### config.mk
export PLATFORM = ihp-sg13g2
export DESIGN_NAME = spi_shared_master_flat
export DESIGN_NICKNAME = d
export VERILOG_FILES = /design/src/rtl/spi_shared_master_if.sv /design/src/rtl/spi_shared_master.sv /design/src/flat_wrapper.sv
export SDC_FILE = /design/constraint.sdc
export NUM_CORES = 1
export LEC_CHECK = 0
export ABC_AREA = 1
export BUFFER_PORTS_ARGS = -buffer_cell sg13g2_buf_2
export CAP_MARGIN = 15
export CORE_MARGIN = 20
export CORE_UTILIZATION = 38
export DETAILED_ROUTE_END_ITERATION = 10
export HOLD_SLACK_MARGIN = 0.12
export PLACE_DENSITY = 0.59
export SETUP_SLACK_MARGIN = 0.15
export SYNTH_ARGS = -nofsm -noshare
export SYNTH_HDL_FRONTEND = slang
export SYNTH_SLANG_ARGS = --single-unit
### constraint.sdc
create_clock -name clk -period 1.7 [get_ports clk]
set_input_delay 0.17 -clock clk [delete_from_list [all_inputs] [get_ports clk]]
set_output_delay 0.17 -clock clk [all_outputs]
set_load 0.02 [all_outputs]
### src/rtl/spi_shared_master_if.sv
// Bus bundle for spi_shared_master: client request/response handshake plus
// the shared SPI pins. The master modport is the arbiter/shifter side, the
// slave modport is the client/peripheral side.
interface spi_shared_master_if #(
  parameter int NUM_CH = 2,
  parameter int DATA_W = 16,
  parameter int LEN_W  = 4,
  parameter int CH_W   = 1
);
  logic [NUM_CH-1:0]        req_valid;
  logic [NUM_CH-1:0]        req_ready;
  logic [NUM_CH*DATA_W-1:0] req_wdata;
  logic [NUM_CH*LEN_W-1:0]  req_len;
  logic                     rsp_valid;
  logic [CH_W-1:0]          rsp_ch;
  logic [DATA_W-1:0]        rsp_rdata;
  logic                     busy;
  logic                     sclk;
  logic                     mosi;
  logic                     miso;
  logic [NUM_CH-1:0]        ss_n;

  modport master (
    input  req_valid, req_wdata, req_len, miso,
    output req_ready, rsp_valid, rsp_ch, rsp_rdata, busy, sclk, mosi, ss_n
  );

  modport slave (
    output req_valid, req_wdata, req_len, miso,
    input  req_ready, rsp_valid, rsp_ch, rsp_rdata, busy, sclk, mosi, ss_n
  );
endinterface

### src/rtl/spi_shared_master.sv
// Shared-bus SPI master (mode 0, MSB first). Round-robin arbitration between
// NUM_CH clients, one chip select per client, per-request transfer length.
module spi_shared_master #(
  parameter int NUM_CH  = 2,
  parameter int DATA_W  = 16,
  parameter int LEN_W   = 4,
  parameter int CLK_DIV = 4,
  parameter int CH_W    = 1
) (
  input  logic                clk,
  input  logic                rst,
  spi_shared_master_if.master bus
);
  localparam int               CNT_W    = (CLK_DIV > 1) ? $clog2(CLK_DIV) : 1;
  localparam logic [CNT_W-1:0] CNT_LAST = CNT_W'(CLK_DIV - 1);
  localparam logic [LEN_W-1:0] LEN_MAX  = LEN_W'(DATA_W - 1);

  typedef enum logic [2:0] {S_IDLE, S_SETUP, S_HIGH, S_LOW, S_GAP} state_t;

  state_t            r_state;
  logic [CNT_W-1:0]  r_cnt;
  logic [CH_W-1:0]   r_ptr;
  logic [CH_W-1:0]   r_ch;
  logic [DATA_W-1:0] r_tx;       // left-aligned, current bit at MSB
  logic [DATA_W-1:0] r_rx;
  logic [LEN_W-1:0]  r_bit;      // bits still to send after the current one
  logic              r_last;
  logic              r_sclk;
  logic              r_mosi;
  logic              r_busy;
  logic              r_rsp_valid;
  logic [CH_W-1:0]   r_rsp_ch;
  logic [DATA_W-1:0] r_rsp_rdata;
  logic [NUM_CH-1:0] r_ss_n;

  logic              w_found;
  logic [CH_W-1:0]   w_grant;
  logic [DATA_W-1:0] w_wdata;
  logic [LEN_W-1:0]  w_len;
  logic [LEN_W-1:0]  w_top;
  logic [DATA_W-1:0] w_tx_al;
  logic [DATA_W-1:0] w_tx_next;
  logic [DATA_W-1:0] w_rx_next;
  logic              w_cnt_done;

  // Round-robin search: first requester at or after r_ptr, wrapping around.
  always_comb begin
    // NOTE: defaults before the loop keep this purely combinational (no latch).
    w_found = 1'b0;
    w_grant = '0;
    for (int k = 0; k < NUM_CH; k++) begin
      if (!w_found && bus.req_valid[(int'(r_ptr) + k) % NUM_CH]) begin
        w_found = 1'b1;
        w_grant = CH_W'((int'(r_ptr) + k) % NUM_CH);
      end
    end
  end

  assign w_wdata    = bus.req_wdata[int'(w_grant)*DATA_W +: DATA_W];
  assign w_len      = bus.req_len[int'(w_grant)*LEN_W +: LEN_W];
  assign w_top      = (w_len > LEN_MAX) ? LEN_MAX : w_len;
  assign w_tx_al    = w_wdata << (LEN_MAX - w_top);
  assign w_tx_next  = r_tx << 1;
  assign w_rx_next  = (r_rx << 1) | DATA_W'(bus.miso);
  assign w_cnt_done = (r_cnt == CNT_LAST);

  // The accept pulse is a decode of the IDLE state and the arbiter so the
  // client sees ready in the same cycle its data is sampled; held off in reset.
  assign bus.req_ready = (r_state == S_IDLE && w_found && !rst)
                         ? (NUM_CH'(1) << w_grant) : '0;

  assign bus.sclk      = r_sclk;
  assign bus.mosi      = r_mosi;
  assign bus.ss_n      = r_ss_n;
  assign bus.busy      = r_busy;
  assign bus.rsp_valid = r_rsp_valid;
  assign bus.rsp_ch    = r_rsp_ch;
  assign bus.rsp_rdata = r_rsp_rdata;

  // Transfer sequencer: arbitration, SCLK generation, shifting and response.
  always_ff @(posedge clk) begin
    // NOTE: non-blocking assignments only, so every register sees pre-edge values.
    if (rst) begin
      r_state     <= S_IDLE;
      r_cnt       <= '0;
      r_ptr       <= '0;
      r_ch        <= '0;
      r_tx        <= '0;
      r_rx        <= '0;
      r_bit       <= '0;
      r_last      <= 1'b0;
      r_sclk      <= 1'b0;
      r_mosi      <= 1'b0;
      r_busy      <= 1'b0;
      r_rsp_valid <= 1'b0;
      r_rsp_ch    <= '0;
      r_rsp_rdata <= '0;
      r_ss_n      <= '1;
    end else begin
      r_rsp_valid <= 1'b0;
      case (r_state)
        S_IDLE: begin
          if (w_found) begin
            r_state <= S_SETUP;
            r_cnt   <= '0;
            r_ch    <= w_grant;
            r_ptr   <= (int'(w_grant) == NUM_CH - 1) ? '0 : w_grant + CH_W'(1);
            r_tx    <= w_tx_al;
            r_rx    <= '0;
            r_bit   <= w_top;
            r_last  <= 1'b0;
            r_mosi  <= w_tx_al[DATA_W-1];
            r_ss_n  <= ~(NUM_CH'(1) << w_grant);
            r_busy  <= 1'b1;
          end
        end
        S_SETUP: begin
          if (w_cnt_done) begin
            r_state <= S_HIGH;
            r_cnt   <= '0;
            r_sclk  <= 1'b1;
            r_rx    <= w_rx_next;
          end else begin
            r_cnt <= r_cnt + CNT_W'(1);
          end
        end
        S_HIGH: begin
          if (w_cnt_done) begin
            r_state <= S_LOW;
            r_cnt   <= '0;
            r_sclk  <= 1'b0;
            r_tx    <= w_tx_next;
            r_last  <= (r_bit == '0);
            r_mosi  <= (r_bit == '0) ? 1'b0 : w_tx_next[DATA_W-1];
            if (r_bit != '0) r_bit <= r_bit - LEN_W'(1);
          end else begin
            r_cnt <= r_cnt + CNT_W'(1);
          end
        end
        S_LOW: begin
          if (w_cnt_done) begin
            r_cnt <= '0;
            if (r_last) begin
              r_state     <= S_GAP;
              r_ss_n      <= '1;
              r_rsp_valid <= 1'b1;
              r_rsp_ch    <= r_ch;
              r_rsp_rdata <= r_rx;
            end else begin
              r_state <= S_HIGH;
              r_sclk  <= 1'b1;
              r_rx    <= w_rx_next;
            end
          end else begin
            r_cnt <= r_cnt + CNT_W'(1);
          end
        end
        S_GAP: begin
          if (w_cnt_done) begin
            r_state <= S_IDLE;
            r_cnt   <= '0;
            r_busy  <= 1'b0;
          end else begin
            r_cnt <= r_cnt + CNT_W'(1);
          end
        end
        default: r_state <= S_IDLE;
      endcase
    end
  end
endmodule

### src/flat_wrapper.sv
// flat-port wrapper written by rule: the top's interface ports become plain ports
module spi_shared_master_flat 
#(
  parameter int NUM_CH  = 2,
  parameter int DATA_W  = 16,
  parameter int LEN_W   = 4,
  parameter int CLK_DIV = 4,
  parameter int CH_W    = 1
)
  (clk, rst, bus_req_valid, bus_req_wdata, bus_req_len, bus_miso, bus_req_ready, bus_rsp_valid, bus_rsp_ch, bus_rsp_rdata, bus_busy, bus_sclk, bus_mosi, bus_ss_n);
  spi_shared_master_if #(.NUM_CH(NUM_CH), .DATA_W(DATA_W), .LEN_W(LEN_W), .CH_W(CH_W)) bus_i ();
  input  logic clk;
  input  logic rst;
  input wire logic [$bits(bus_i.req_valid)-1:0] bus_req_valid;
  input wire logic [$bits(bus_i.req_wdata)-1:0] bus_req_wdata;
  input wire logic [$bits(bus_i.req_len)-1:0] bus_req_len;
  input wire logic [$bits(bus_i.miso)-1:0] bus_miso;
  output wire logic [$bits(bus_i.req_ready)-1:0] bus_req_ready;
  output wire logic [$bits(bus_i.rsp_valid)-1:0] bus_rsp_valid;
  output wire logic [$bits(bus_i.rsp_ch)-1:0] bus_rsp_ch;
  output wire logic [$bits(bus_i.rsp_rdata)-1:0] bus_rsp_rdata;
  output wire logic [$bits(bus_i.busy)-1:0] bus_busy;
  output wire logic [$bits(bus_i.sclk)-1:0] bus_sclk;
  output wire logic [$bits(bus_i.mosi)-1:0] bus_mosi;
  output wire logic [$bits(bus_i.ss_n)-1:0] bus_ss_n;
  assign bus_i.req_valid = bus_req_valid;
  assign bus_i.req_wdata = bus_req_wdata;
  assign bus_i.req_len = bus_req_len;
  assign bus_i.miso = bus_miso;
  assign bus_req_ready = bus_i.req_ready;
  assign bus_rsp_valid = bus_i.rsp_valid;
  assign bus_rsp_ch = bus_i.rsp_ch;
  assign bus_rsp_rdata = bus_i.rsp_rdata;
  assign bus_busy = bus_i.busy;
  assign bus_sclk = bus_i.sclk;
  assign bus_mosi = bus_i.mosi;
  assign bus_ss_n = bus_i.ss_n;
  spi_shared_master #(.NUM_CH(NUM_CH), .DATA_W(DATA_W), .LEN_W(LEN_W), .CLK_DIV(CLK_DIV), .CH_W(CH_W)) u_core (.clk(clk), .rst(rst), .bus(bus_i));
endmodule
==> results of run 1 <==
==> metal layers <==
| metal | routed length [µm] | global-route usage (%) |
|---|---|---|
| Metal2 | 8535 | 16.18 |
| Metal3 | 6184 | 9.653 |
| Metal4 | 251 | 0 |
| Metal5 | 0 | 0 |
==> kinds of logic (layout without fill, tap and decap cells) <==
kind of cell	Yosys count	count (layout)	synth area share, %
flip-flops	66	66	43.37
AND/OR/NAND/NOR	258	258	29.03
AO/OA/AOI/OAI	138	138	17.35
buffers and inverters	84	229	10.15
other	1	66	0.09735
==> worst max-delay path: stages (launching register included) <==
cell and delay, ns:
dfrbpq_2 0.19, inv_4 0.03, nand2_2 0.07, nand2_2 0.06, buf_2 0.10, buf_2 0.09
buf_2 0.10, nand2b_1 0.07, o21ai_1 0.06, nand2_1 0.09, and2_1 0.08, nand2_1 0.05
nand3_1 0.12, nand3_1 0.07, nor2b_1 0.11, nor2_1 0.04
==> per-stage QoR <==
stage / area [µm²] / utilization (%) / power (µW) / setup WS [ns] / hold WS, ns
final: 9624 / 50.63 / 6681 / 0.2718 / 0.2175
after global routing: 9624 / 50.63 / 7061 / 0.1274 / 0.2159
after CTS: 9440 / 49.67 / 6653 / 0.1551 / 0.1906
after detailed placement: 8553 / 45.00 / 4607 / 0.1437 / 0.2775
after global placement: 8553 / 45.00 / 4577 / 0.1843 / 0.2741
after floorplan: 7927 / - / 4206 / 0.5243 / 0.2667
==> repair_timing <==
| action | CTS | global route |
|---|---|---|
| endpoints found under the setup margin | 1 | 32 |
| endpoints found under the hold margin | 3 | 0 |
| hold buffers | 2 | 0 |
| resized for setup | 1 | 21 |
| pin swaps | 0 | 9 |
| setup buffers | 3 | 15 |
==> cells in the final DEF, fill, tap and decap left out <==
master	instances
nand2_1	73
inv_4	6
and3_1	1
nand2_2	9
o21ai_1	49
nand2b_1	22
buf_4	3
nor2_2	5
nor4_1	1
buf_16	16
a221oi_1	2
dfrbpq_1	65
tiehi	66
nor2b_1	7
inv_2	3
nand3b_1	3
dfrbpq_2	1
nand3_1	65
nor2_1	45
and2_1	3
inv_1	55
buf_2	85
a21oi_2	3
dlygate4sd3_1	2
nor2b_2	1
a21o_1	4
a21oi_1	80
buf_1	56
buf_8	3
nor3_1	22
nor3_2	1
==> synthesized netlist by cell type <==
master    instances  share of area, %
a221oi_1          2              0.39
and2_1            3              0.37
nor2_2            4              0.58
nor4_1            1              0.15
nand3b_1          3              0.51
dfrbpq_1         66                43
nor2_1           46               4.5
nand2b_1         22               2.7
nand3_1          65               7.9
nand2_1          76               7.4
buf_2             7              0.85
buf_8             8               2.5
a21oi_2           3              0.58
inv_1            42               3.1
o21ai_1          49               6.0
a21oi_1          80               9.7
inv_4             6              0.88
buf_4             8               1.6
and3_1            1              0.17
a21o_1            4              0.68
nor2b_1           7              0.85
nand2_2           6              0.88
nor2b_2           1              0.17
inv_2             2              0.19
nor3_2            1              0.22
nor3_1           22               2.7
buf_1            11               1.1
tiehi             1             0.097
==> power by group through the flow <==
stage	Clock, µW	Sequential, µW	Combinational (µW)
floorplan	0	2870	1330
detailed placement	0	2910	1700
global placement	0	2900	1680
global route	2110	2930	2030
CTS	2050	2890	1720
finish	2000	2890	1790
==> worst max-delay path by stage <==
| stage | start | end | slack [ns] | cells past startpoint |
|---|---|---|---|---|
| 2_1_floorplan | u_core.r_ptr | u_core.r_tx[14] | 0.52 | 13 |
| 3_3_place_gp | bus_req_valid[0] | u_core.r_tx[8] | 0.18 | 11 |
| 3_5_place_dp | bus_req_valid[0] | u_core.r_tx[11] | 0.14 | 11 |
| 4_1_cts | u_core.r_ptr | u_core.r_tx[13] | 0.16 | 13 |
| 5_1_grt | u_core.r_ptr | u_core.r_tx[8] | 0.13 | 14 |
| 6_report | u_core.r_ptr | u_core.r_tx[14] | 0.27 | 15 |
==> cell type report <==
cell class / instances / area (µm²)
Clock buffer: 17 / 749.3
Clock inverter: 14 / 76.20
Fill cell: 1176 / 9384
Inverter: 50 / 310.3
Multi-Input combinational cell: 396 / 3473
Sequential cell: 66 / 3235
Tie cell: 66 / 479.0
Timing Repair Buffer: 148 / 1301
==> sequential cells by signal, summed over array words and instances, names as in the netlist, 2 cells and up <==
register	cells
u_core.bus.rsp_rdata	16
u_core.bus.ss_n	2
u_core.r_bit	4
u_core.r_cnt	2
u_core.r_rx	16
u_core.r_state	3
u_core.r_tx	15
==> impl_metrics.ini, run 1 <==
[logic_synthesis]
synth.cell_area_um2 = 7455
yosysWarnings = 1
ys_ff_latch = 66
synth.yosys.seq_area_share_pct = 43.37
synth_cell_types = 28
synth.avg_cell_area_um2 = 13.63
synth_cells = 547

[drt]
routed_wl_um = 14970
drt_pre_antenna_iters = 4
route.detailed.wl_per_inst_um = 19.78
drt.antenna.violating_nets = 0
drc = 0
routed-via-count = 3978
viasPerCell = 5.255
drtIter0Drc = 174

[place]
dp_hpwl_um = 12140
portBuffers = 69
gp_congestion = 0.5246
dp_cells = 706

[global_route]
grt_max_degree = 17
grt-ovfl-total = 0
grt_pass1_wl_um = 23930
grt_usage_pct = 6.268
antenna_found_initial = 0
grt_pass1_vias = 3965

[floorplanning]
num_io_pins = 70
die_y_um = 180.1
row_count = 36
die_area_um2 = 32430
coreArea_um2 = 19010
initial_core_util_pct = 39.22
n_tap_cell = 0
fp.dieW_um = 180.1

[min_path]
min-delay-path-class = primary input to flop
hold_end = u_core.r_ptr
holdPathStages = 5
worstHoldStart = bus_req_valid[0]

[timing]
hold_viol = 0
period_share_pct = 84.01
timing.fmax_ghz = 0.7002
setup_viol = 0
drv_fanout = 1
rsz0062_at_grt = yes
fin_crit_ns = 1.428
fin_skew_ns = 0.003661
slew-limit-headroom_pct = 92.20
fin_setup_tns_ns = 0
final_max_slew_viol_count = 0
tightest_slew_ns = 0.1955

[pwr]
internal_power_uw = 4822
net-switching-power_uw = 1859
power_density_nw_per_um2 = 694.2
comb_power_share_pct = 26.8
p_leak_uw = 0.6325
peakVddDrop_uv = 33960
p_seq_share_pct = 43.2
netSwitchingFraction_pct = 27.82
p_clk_share_pct = 30.0

[clocking]
clk_latency_ns = 0.29
clkTransAtPathRegs_ns = 0.03
cts_buffer_depth = 2
cts_root_buf = buf_8
cts_tree = done
cts_max_level = 4
cts_buffers = 17
clock_sinks = 66

[finish]
syn2layout_area_growth_pct = 29.08
fin_nets = 790
final-instance-count-excl-fill = 757
antenna_cells = 0
drive_gt1_share_pct = 17.97

[outcome]
violations = fanout limit
status = finished, violations left

[worst_setup_path]
timing.rr.start = u_core.r_ptr
reg2reg_depth = 15
crit_path_max_fanout = 5
end_kind = flop
start_kind = flop
worstPathRequired_ns = 1.87
critical_path_class = flop to flop
r2r-end = u_core.r_tx[14]
r2r_setup_slack_ns = 0.27
worstPathArrival_ns = 1.60

[flow_run]
cap_violations = 0
Power figures use the tool's default switching activity.
==> run 2: changes to the inputs <==
--- a/config.mk
+++ b/config.mk
@@ -12,7 +12,7 @@
 export CORE_UTILIZATION = 38
 export DETAILED_ROUTE_END_ITERATION = 10
 export HOLD_SLACK_MARGIN = 0.12
-export PLACE_DENSITY = 0.59
+export PLACE_DENSITY = 0.62
 export SETUP_SLACK_MARGIN = 0.15
 export SYNTH_ARGS = -nofsm -noshare
 export SYNTH_HDL_FRONTEND = slang
==> constraint.sdc (replaced) <==
create_clock -name clk -period 1.3 [get_ports clk]
set_input_delay 0.13 -clock clk [delete_from_list [all_inputs] [get_ports clk]]
set_output_delay 0.13 -clock clk [all_outputs]
set_load 0.02 [all_outputs]
==> run 2 against run 1 <==
  * The run ends with fanout limit, setup timing unresolved
  * Total power rose by 58%
  * Global-route usage rose by 0.64 points
  * First-iteration DRC count rose by 5.7%
  * Maximum frequency rose by 2.9%
  * Routed wire length rose by 16%
  * Utilization rose by 8.2 points
  * Count of clock-buffer cells in the layout did not move
  * Critical path type unchanged
  * Critical endpoint unchanged
  * Largest cell class unchanged
  * Highest routed layer is now Metal5
==> impl_metrics.ini, run 2 (same netlist as run 1, synthesis figures left out) <==
[outcome]
status = finished, violations left
violations = fanout limit, setup timing

[global_route]
use_metal3_pct = 9.832
antenna_found_initial = 0
grt_pass1_wl_um = 26450
grt-ovfl-total = 0
grt_busiest_layer = Metal2
grt_usage_pct = 6.911
grt_pass1_vias = 4289
grt_util_metal4_pct = 0.2753
grt.metal2_usage_pct = 18.63
grt_max_degree = 17

[clocking]
clk_latency_ns = 0.29
cts_buffers = 17
cts_tree = done
clkTransAtPathRegs_ns = 0.03
cts_buffer_depth = 2
clock_sinks = 66
cts_root_buf = buf_8
cts_max_level = 4

[floorplanning]
num_io_pins = 70
fp.dieW_um = 180.1
die_area_um2 = 32430
die_y_um = 180.1
initial_core_util_pct = 39.22
row_count = 36
coreArea_um2 = 19010
n_tap_cell = 0

[pwr]
p_leak_uw = 0.5672
internal_power_uw = 7437
comb_power_share_pct = 38.9
net-switching-power_uw = 3096
peakVddDrop_uv = 32260
netSwitchingFraction_pct = 29.39
p_seq_share_pct = 36.4
p_clk_share_pct = 24.8
power_density_nw_per_um2 = 941.7
power_uw = 10530

[worst_setup_path]
end_kind = flop
worstPathArrival_ns = 1.56
reg2reg_depth = 12
max_stage_delay_ns = 0.19
worstPathCellList = inv_4 -> nand2_2 -> nand2_2 -> buf_8 -> buf_1 -> o21ai_1 -> a21oi_2 -> nand2_1 -> nand3_1 -> nand3_1 -> nor2b_1 -> nor2_1
slowest_stage = dfrbpq_2
crit_path_max_fanout = 7
start_kind = flop
critical_path_class = flop to flop
worstPathRequired_ns = 1.47

[timing]
slew-limit-headroom_pct = 90.90
period_share_pct = 106.7
timing.fmax_ghz = 0.7208
rsz0062_at_grt = yes
setup_ws_ns = -0.08730
fin_skew_ns = 0.007227
setup_viol = 19
fin_setup_tns_ns = -0.9021
hold_viol = 0
drv_fanout = 1
tightest_slew_ns = 0.2283
fin_crit_ns = 1.387
final_max_slew_viol_count = 0

[drt]
routed-via-count = 4473
drc = 0
route.detailed.wl_per_inst_um = 20.81
drt.antenna.violating_nets = 0
drtIter0Drc = 184
drt_pre_antenna_iters = 4
viasPerCell = 5.376
routed_wl_um = 17310

[finish]
multi_input_area_um2 = 3917
antenna_cells = 0
syn2layout_area_growth_pct = 50.04
fin_nets = 865
final-instance-count-excl-fill = 832
fin_util_pct = 58.85
final_cell_mix = buf_2, buf_1, tiehi
final_common_cell = buf_2
regArea_um2 = 3242
fillers = 1071
drive_gt1_share_pct = 33.05

[place]
gp_congestion = 0.5177
portBuffers = 69
dp_cells = 731
place_ws_ns = -0.05618
dp_hpwl_um = 12320

[min_path]
min-delay-path-class = primary input to flop
holdPathStages = 4

[flow_run]
cap_violations = 0
[run 2: cell count changes in the layout (fill, tap and decap cells not counted), sizes merged]
cell and change:
buf +75
[run 2: layer usage]
layer / routed length [µm] / vias to the layer above
Metal5: 6 / -
Metal4: 691 / 2
Metal3: 6570 / 104
Metal2: 10050 / 1991
Metal1: - / 2376
[run 2: final timing paths]
check / start / to / slack [ns]
worst max-delay path: u_core.r_ptr / u_core.r_tx[14] / -0.09
worst min-delay path: rst / u_core.r_bit[0] / 0.19
worst max register to register: u_core.r_ptr / u_core.r_tx[14] / -0.09
worst min register to register: u_core.bus.rsp_rdata[7] / u_core.bus.rsp_rdata[7] / 0.28
[run 2: power groups by stage]
| stage | Sequential, µW | Clock (µW) | Combinational (µW) |
|---|---|---|---|
| after floorplan | 3760 | 0 | 1770 |
| after global placement | 3790 | 0 | 2420 |
| after detailed placement | 3800 | 0 | 2450 |
| after CTS | 3800 | 2670 | 3110 |
| after global routing | 3870 | 2760 | 4440 |
| final | 3830 | 2610 | 4090 |
[run 2: what timing repair did]
| action | CTS | global route |
|---|---|---|
| pin swaps | 36 | 52 |
| hold buffers | 2 | 0 |
| resized for setup | 66 | 93 |
| endpoints found under the setup margin | 57 | 61 |
| hold endpoints to repair | 5 | 0 |
| setup buffers | 40 | 28 |
[run 2: layout make-up]
cell class                 count  area share (%)
tie                           66           4.282
multi-input combinational    396           35.02
inverter                      50           2.903
sequential                    66           28.99
timing repair buffer         223           21.43
clock buffer                  17           6.699
clock inverter                14          0.6813
[run 2: stage by stage]
stage | instance area, µm² | hold slack [ns]
after detailed placement | 8885 | 0.2785
after CTS | 10410 | 0.1308
after global placement | 8885 | 0.2740
final | 11190 | 0.1908
after floorplan | 7969 | 0.2526
after global routing | 11190 | 0.1682
[run 2: critical path, delay by kind of cell (launching register included)]
| family | cells | cell delay, ns |
|---|---|---|
| AOI/OAI and AO/OA | 2 | 0.28 |
| and+or+nand+nor | 7 | 0.56 |
| buffers and inverters | 3 | 0.24 |
| DFF | 1 | 0.19 |
==> run 3: changes to the inputs <==
--- a/config.mk
+++ b/config.mk
@@ -9,10 +9,10 @@
 export BUFFER_PORTS_ARGS = -buffer_cell sg13g2_buf_2
 export CAP_MARGIN = 15
 export CORE_MARGIN = 20
-export CORE_UTILIZATION = 38
+export CORE_UTILIZATION = 52
 export DETAILED_ROUTE_END_ITERATION = 10
 export HOLD_SLACK_MARGIN = 0.12
-export PLACE_DENSITY = 0.62
+export PLACE_DENSITY = 0.84
 export SETUP_SLACK_MARGIN = 0.15
 export SYNTH_ARGS = -nofsm -noshare
 export SYNTH_HDL_FRONTEND = slang
==> run 3 against run 2 <==
  * The flow still finishes with violations (fanout limit, setup timing)
  * Largest cell class unchanged
  * Critical path type unchanged
  * Routed wire length increased by 28%
  * Via count increased by 19%
  * Clock skew decreased by 0.0012 ns
==> impl_metrics.ini, run 3 (same netlist as run 1, synthesis figures left out) <==
[global_route]
grt-ovfl-total = 0
antenna_found_initial = 0
grt_max_degree = 17
grt_pass1_vias = 4495
grt_usage_pct = 9.481
grt_pass1_wl_um = 28300

[timing]
drv_fanout = 1
setup_ws_ns = -0.2390
timing.fmax_ghz = 0.6498
rsz0062_at_grt = yes
tightest_slew_ns = 0.2703
fin_setup_tns_ns = -6.089
setup_viol = 48
hold_viol = 0
fin_crit_ns = 1.539
period_share_pct = 118.4
final_max_slew_viol_count = 0
slew-limit-headroom_pct = 89.22
fin_skew_ns = 0.006011

[drt]
routed-via-count = 5340
drt_pre_antenna_iters = 5
drt.antenna.violating_nets = 0
drc = 0
drtIter0Drc = 515
viasPerCell = 6.275
routed_wl_um = 22200
route.detailed.wl_per_inst_um = 26.09

[pwr]
internal_power_uw = 6635
power_density_nw_per_um2 = 902.9
comb_power_share_pct = 44.9
net-switching-power_uw = 3283
p_seq_share_pct = 38.7
netSwitchingFraction_pct = 33.10
power_uw = 9918
peakVddDrop_uv = 18370
p_clk_share_pct = 16.3
p_leak_uw = 0.2713

[worst_setup_path]
worstPathArrival_ns = 1.72
worstPathRequired_ns = 1.49
reg2reg_depth = 13
start_kind = flop
crit_path_max_fanout = 4
r2r_setup_slack_ns = -0.24
startpoint = u_core.r_state[1]
critical_path_class = flop to flop
r2r-end = u_core.r_rx[10]
end_kind = flop
crit_end = u_core.r_rx[10]
timing.rr.start = u_core.r_state[1]

[clocking]
cts_buffers = 17
cts_max_level = 4
cts_root_buf = buf_4
clkTransAtPathRegs_ns = 0.03
clock_sinks = 66
cts_tree = done
cts_buffer_depth = 2
clk_latency_ns = 0.33

[floorplanning]
die_area_um2 = 25520
n_tap_cell = 0
row_count = 30
die_y_um = 159.7
num_io_pins = 70
initial_core_util_pct = 55.01
fp.dieW_um = 159.7
coreArea_um2 = 13550

[finish]
multi_input_area_um2 = 3798
fin_util_pct = 81.04
fin_nets = 884
fillers = 450
final_common_cell = buf_1
syn2layout_area_growth_pct = 47.34
antenna_cells = 0
stdcell_area_um2 = 10980
final_cell_mix = buf_1, buf_2, nand2_1
drive_gt1_share_pct = 29.38
regArea_um2 = 3241

[place]
portBuffers = 69
place_ws_ns = -0.09829
placed_area_um2 = 8854
dp_hpwl_um = 12400
gp_congestion = 0.5010

[flow_run]
cap_violations = 0

[outcome]
violations = fanout limit, setup timing
status = finished, violations left

[min_path]
min-delay-path-class = primary input to flop
[run 3: cell count changes in the layout (fill, tap and decap cells not counted), sizes merged]
cell  change
buf      +19
[run 3: power groups by stage]
| stage | Sequential (µW) | Clock [µW] | Combinational (µW) |
|---|---|---|---|
| after floorplan | 3760 | 0 | 1770 |
| after global placement | 3780 | 0 | 2340 |
| after detailed placement | 3800 | 0 | 2440 |
| after CTS | 3800 | 1570 | 3440 |
| after global routing | 3880 | 1710 | 4710 |
| final | 3840 | 1620 | 4460 |
[run 3: per-layer routing]
metal	track usage, %	wire length (µm)	share of wire [%]
Metal5	0	57	0.26
Metal4	0.2469	2769	12
Metal3	12.40	8369	38
Metal2	27.12	11000	50
[run 3: worst min-delay path by stage]
stage | start | end | slack, ns | cells after the start
6_report | bus_req_wdata[0] | u_core.r_tx[4] | 0.28 | 7
5_1_grt | bus_req_wdata[0] | u_core.r_tx[4] | 0.30 | 7
4_1_cts | bus_req_valid[1] | u_core.r_cnt[0] | 0.17 | 5
3_5_place_dp | u_core.bus.rsp_rdata[3] | u_core.bus.rsp_rdata[3] | 0.28 | 2
3_3_place_gp | u_core.bus.rsp_rdata[14] | u_core.bus.rsp_rdata[14] | 0.27 | 2
2_1_floorplan | bus_miso | u_core.r_rx[0] | 0.25 | 2
[run 3: stage by stage]
step / hold slack [ns] / std cells
floorplan: 0.2526 / 612
global placement: 0.2734 / 731
detailed placement: 0.2803 / 731
CTS: 0.1665 / 813
global route: 0.3017 / 851
finish: 0.2783 / 851
[run 3: layout make-up]
type / instances / area share, %
clock buffers: 17 / 3.568
clock inverters: 14 / 0.6938
inverters: 50 / 3.006
multi-input cells: 396 / 34.57
flip-flops and latches: 66 / 29.50
tie cells: 66 / 4.361
repair buffers: 242 / 24.30
[run 3: what timing repair did]
action,4_1_cts,5_1_grt
endpoints found under the setup margin,58,65
hold buffers,2,0
hold endpoints to repair,5,0
resized for setup,86,68
pin swaps,19,29
setup buffers,49,38
[run 3: critical path, cell delays in order, from the launching register on]
cell	delay, ns
dfrbpq_2	0.19
nor2_2	0.10
inv_2	0.05
nor2_2	0.08
inv_2	0.05
buf_1	0.07
buf_2	0.07
buf_8	0.07
a221oi_1	0.16
nand2_2	0.17
inv_4	0.10
buf_8	0.10
nor2_1	0.05
nor3_1	0.14
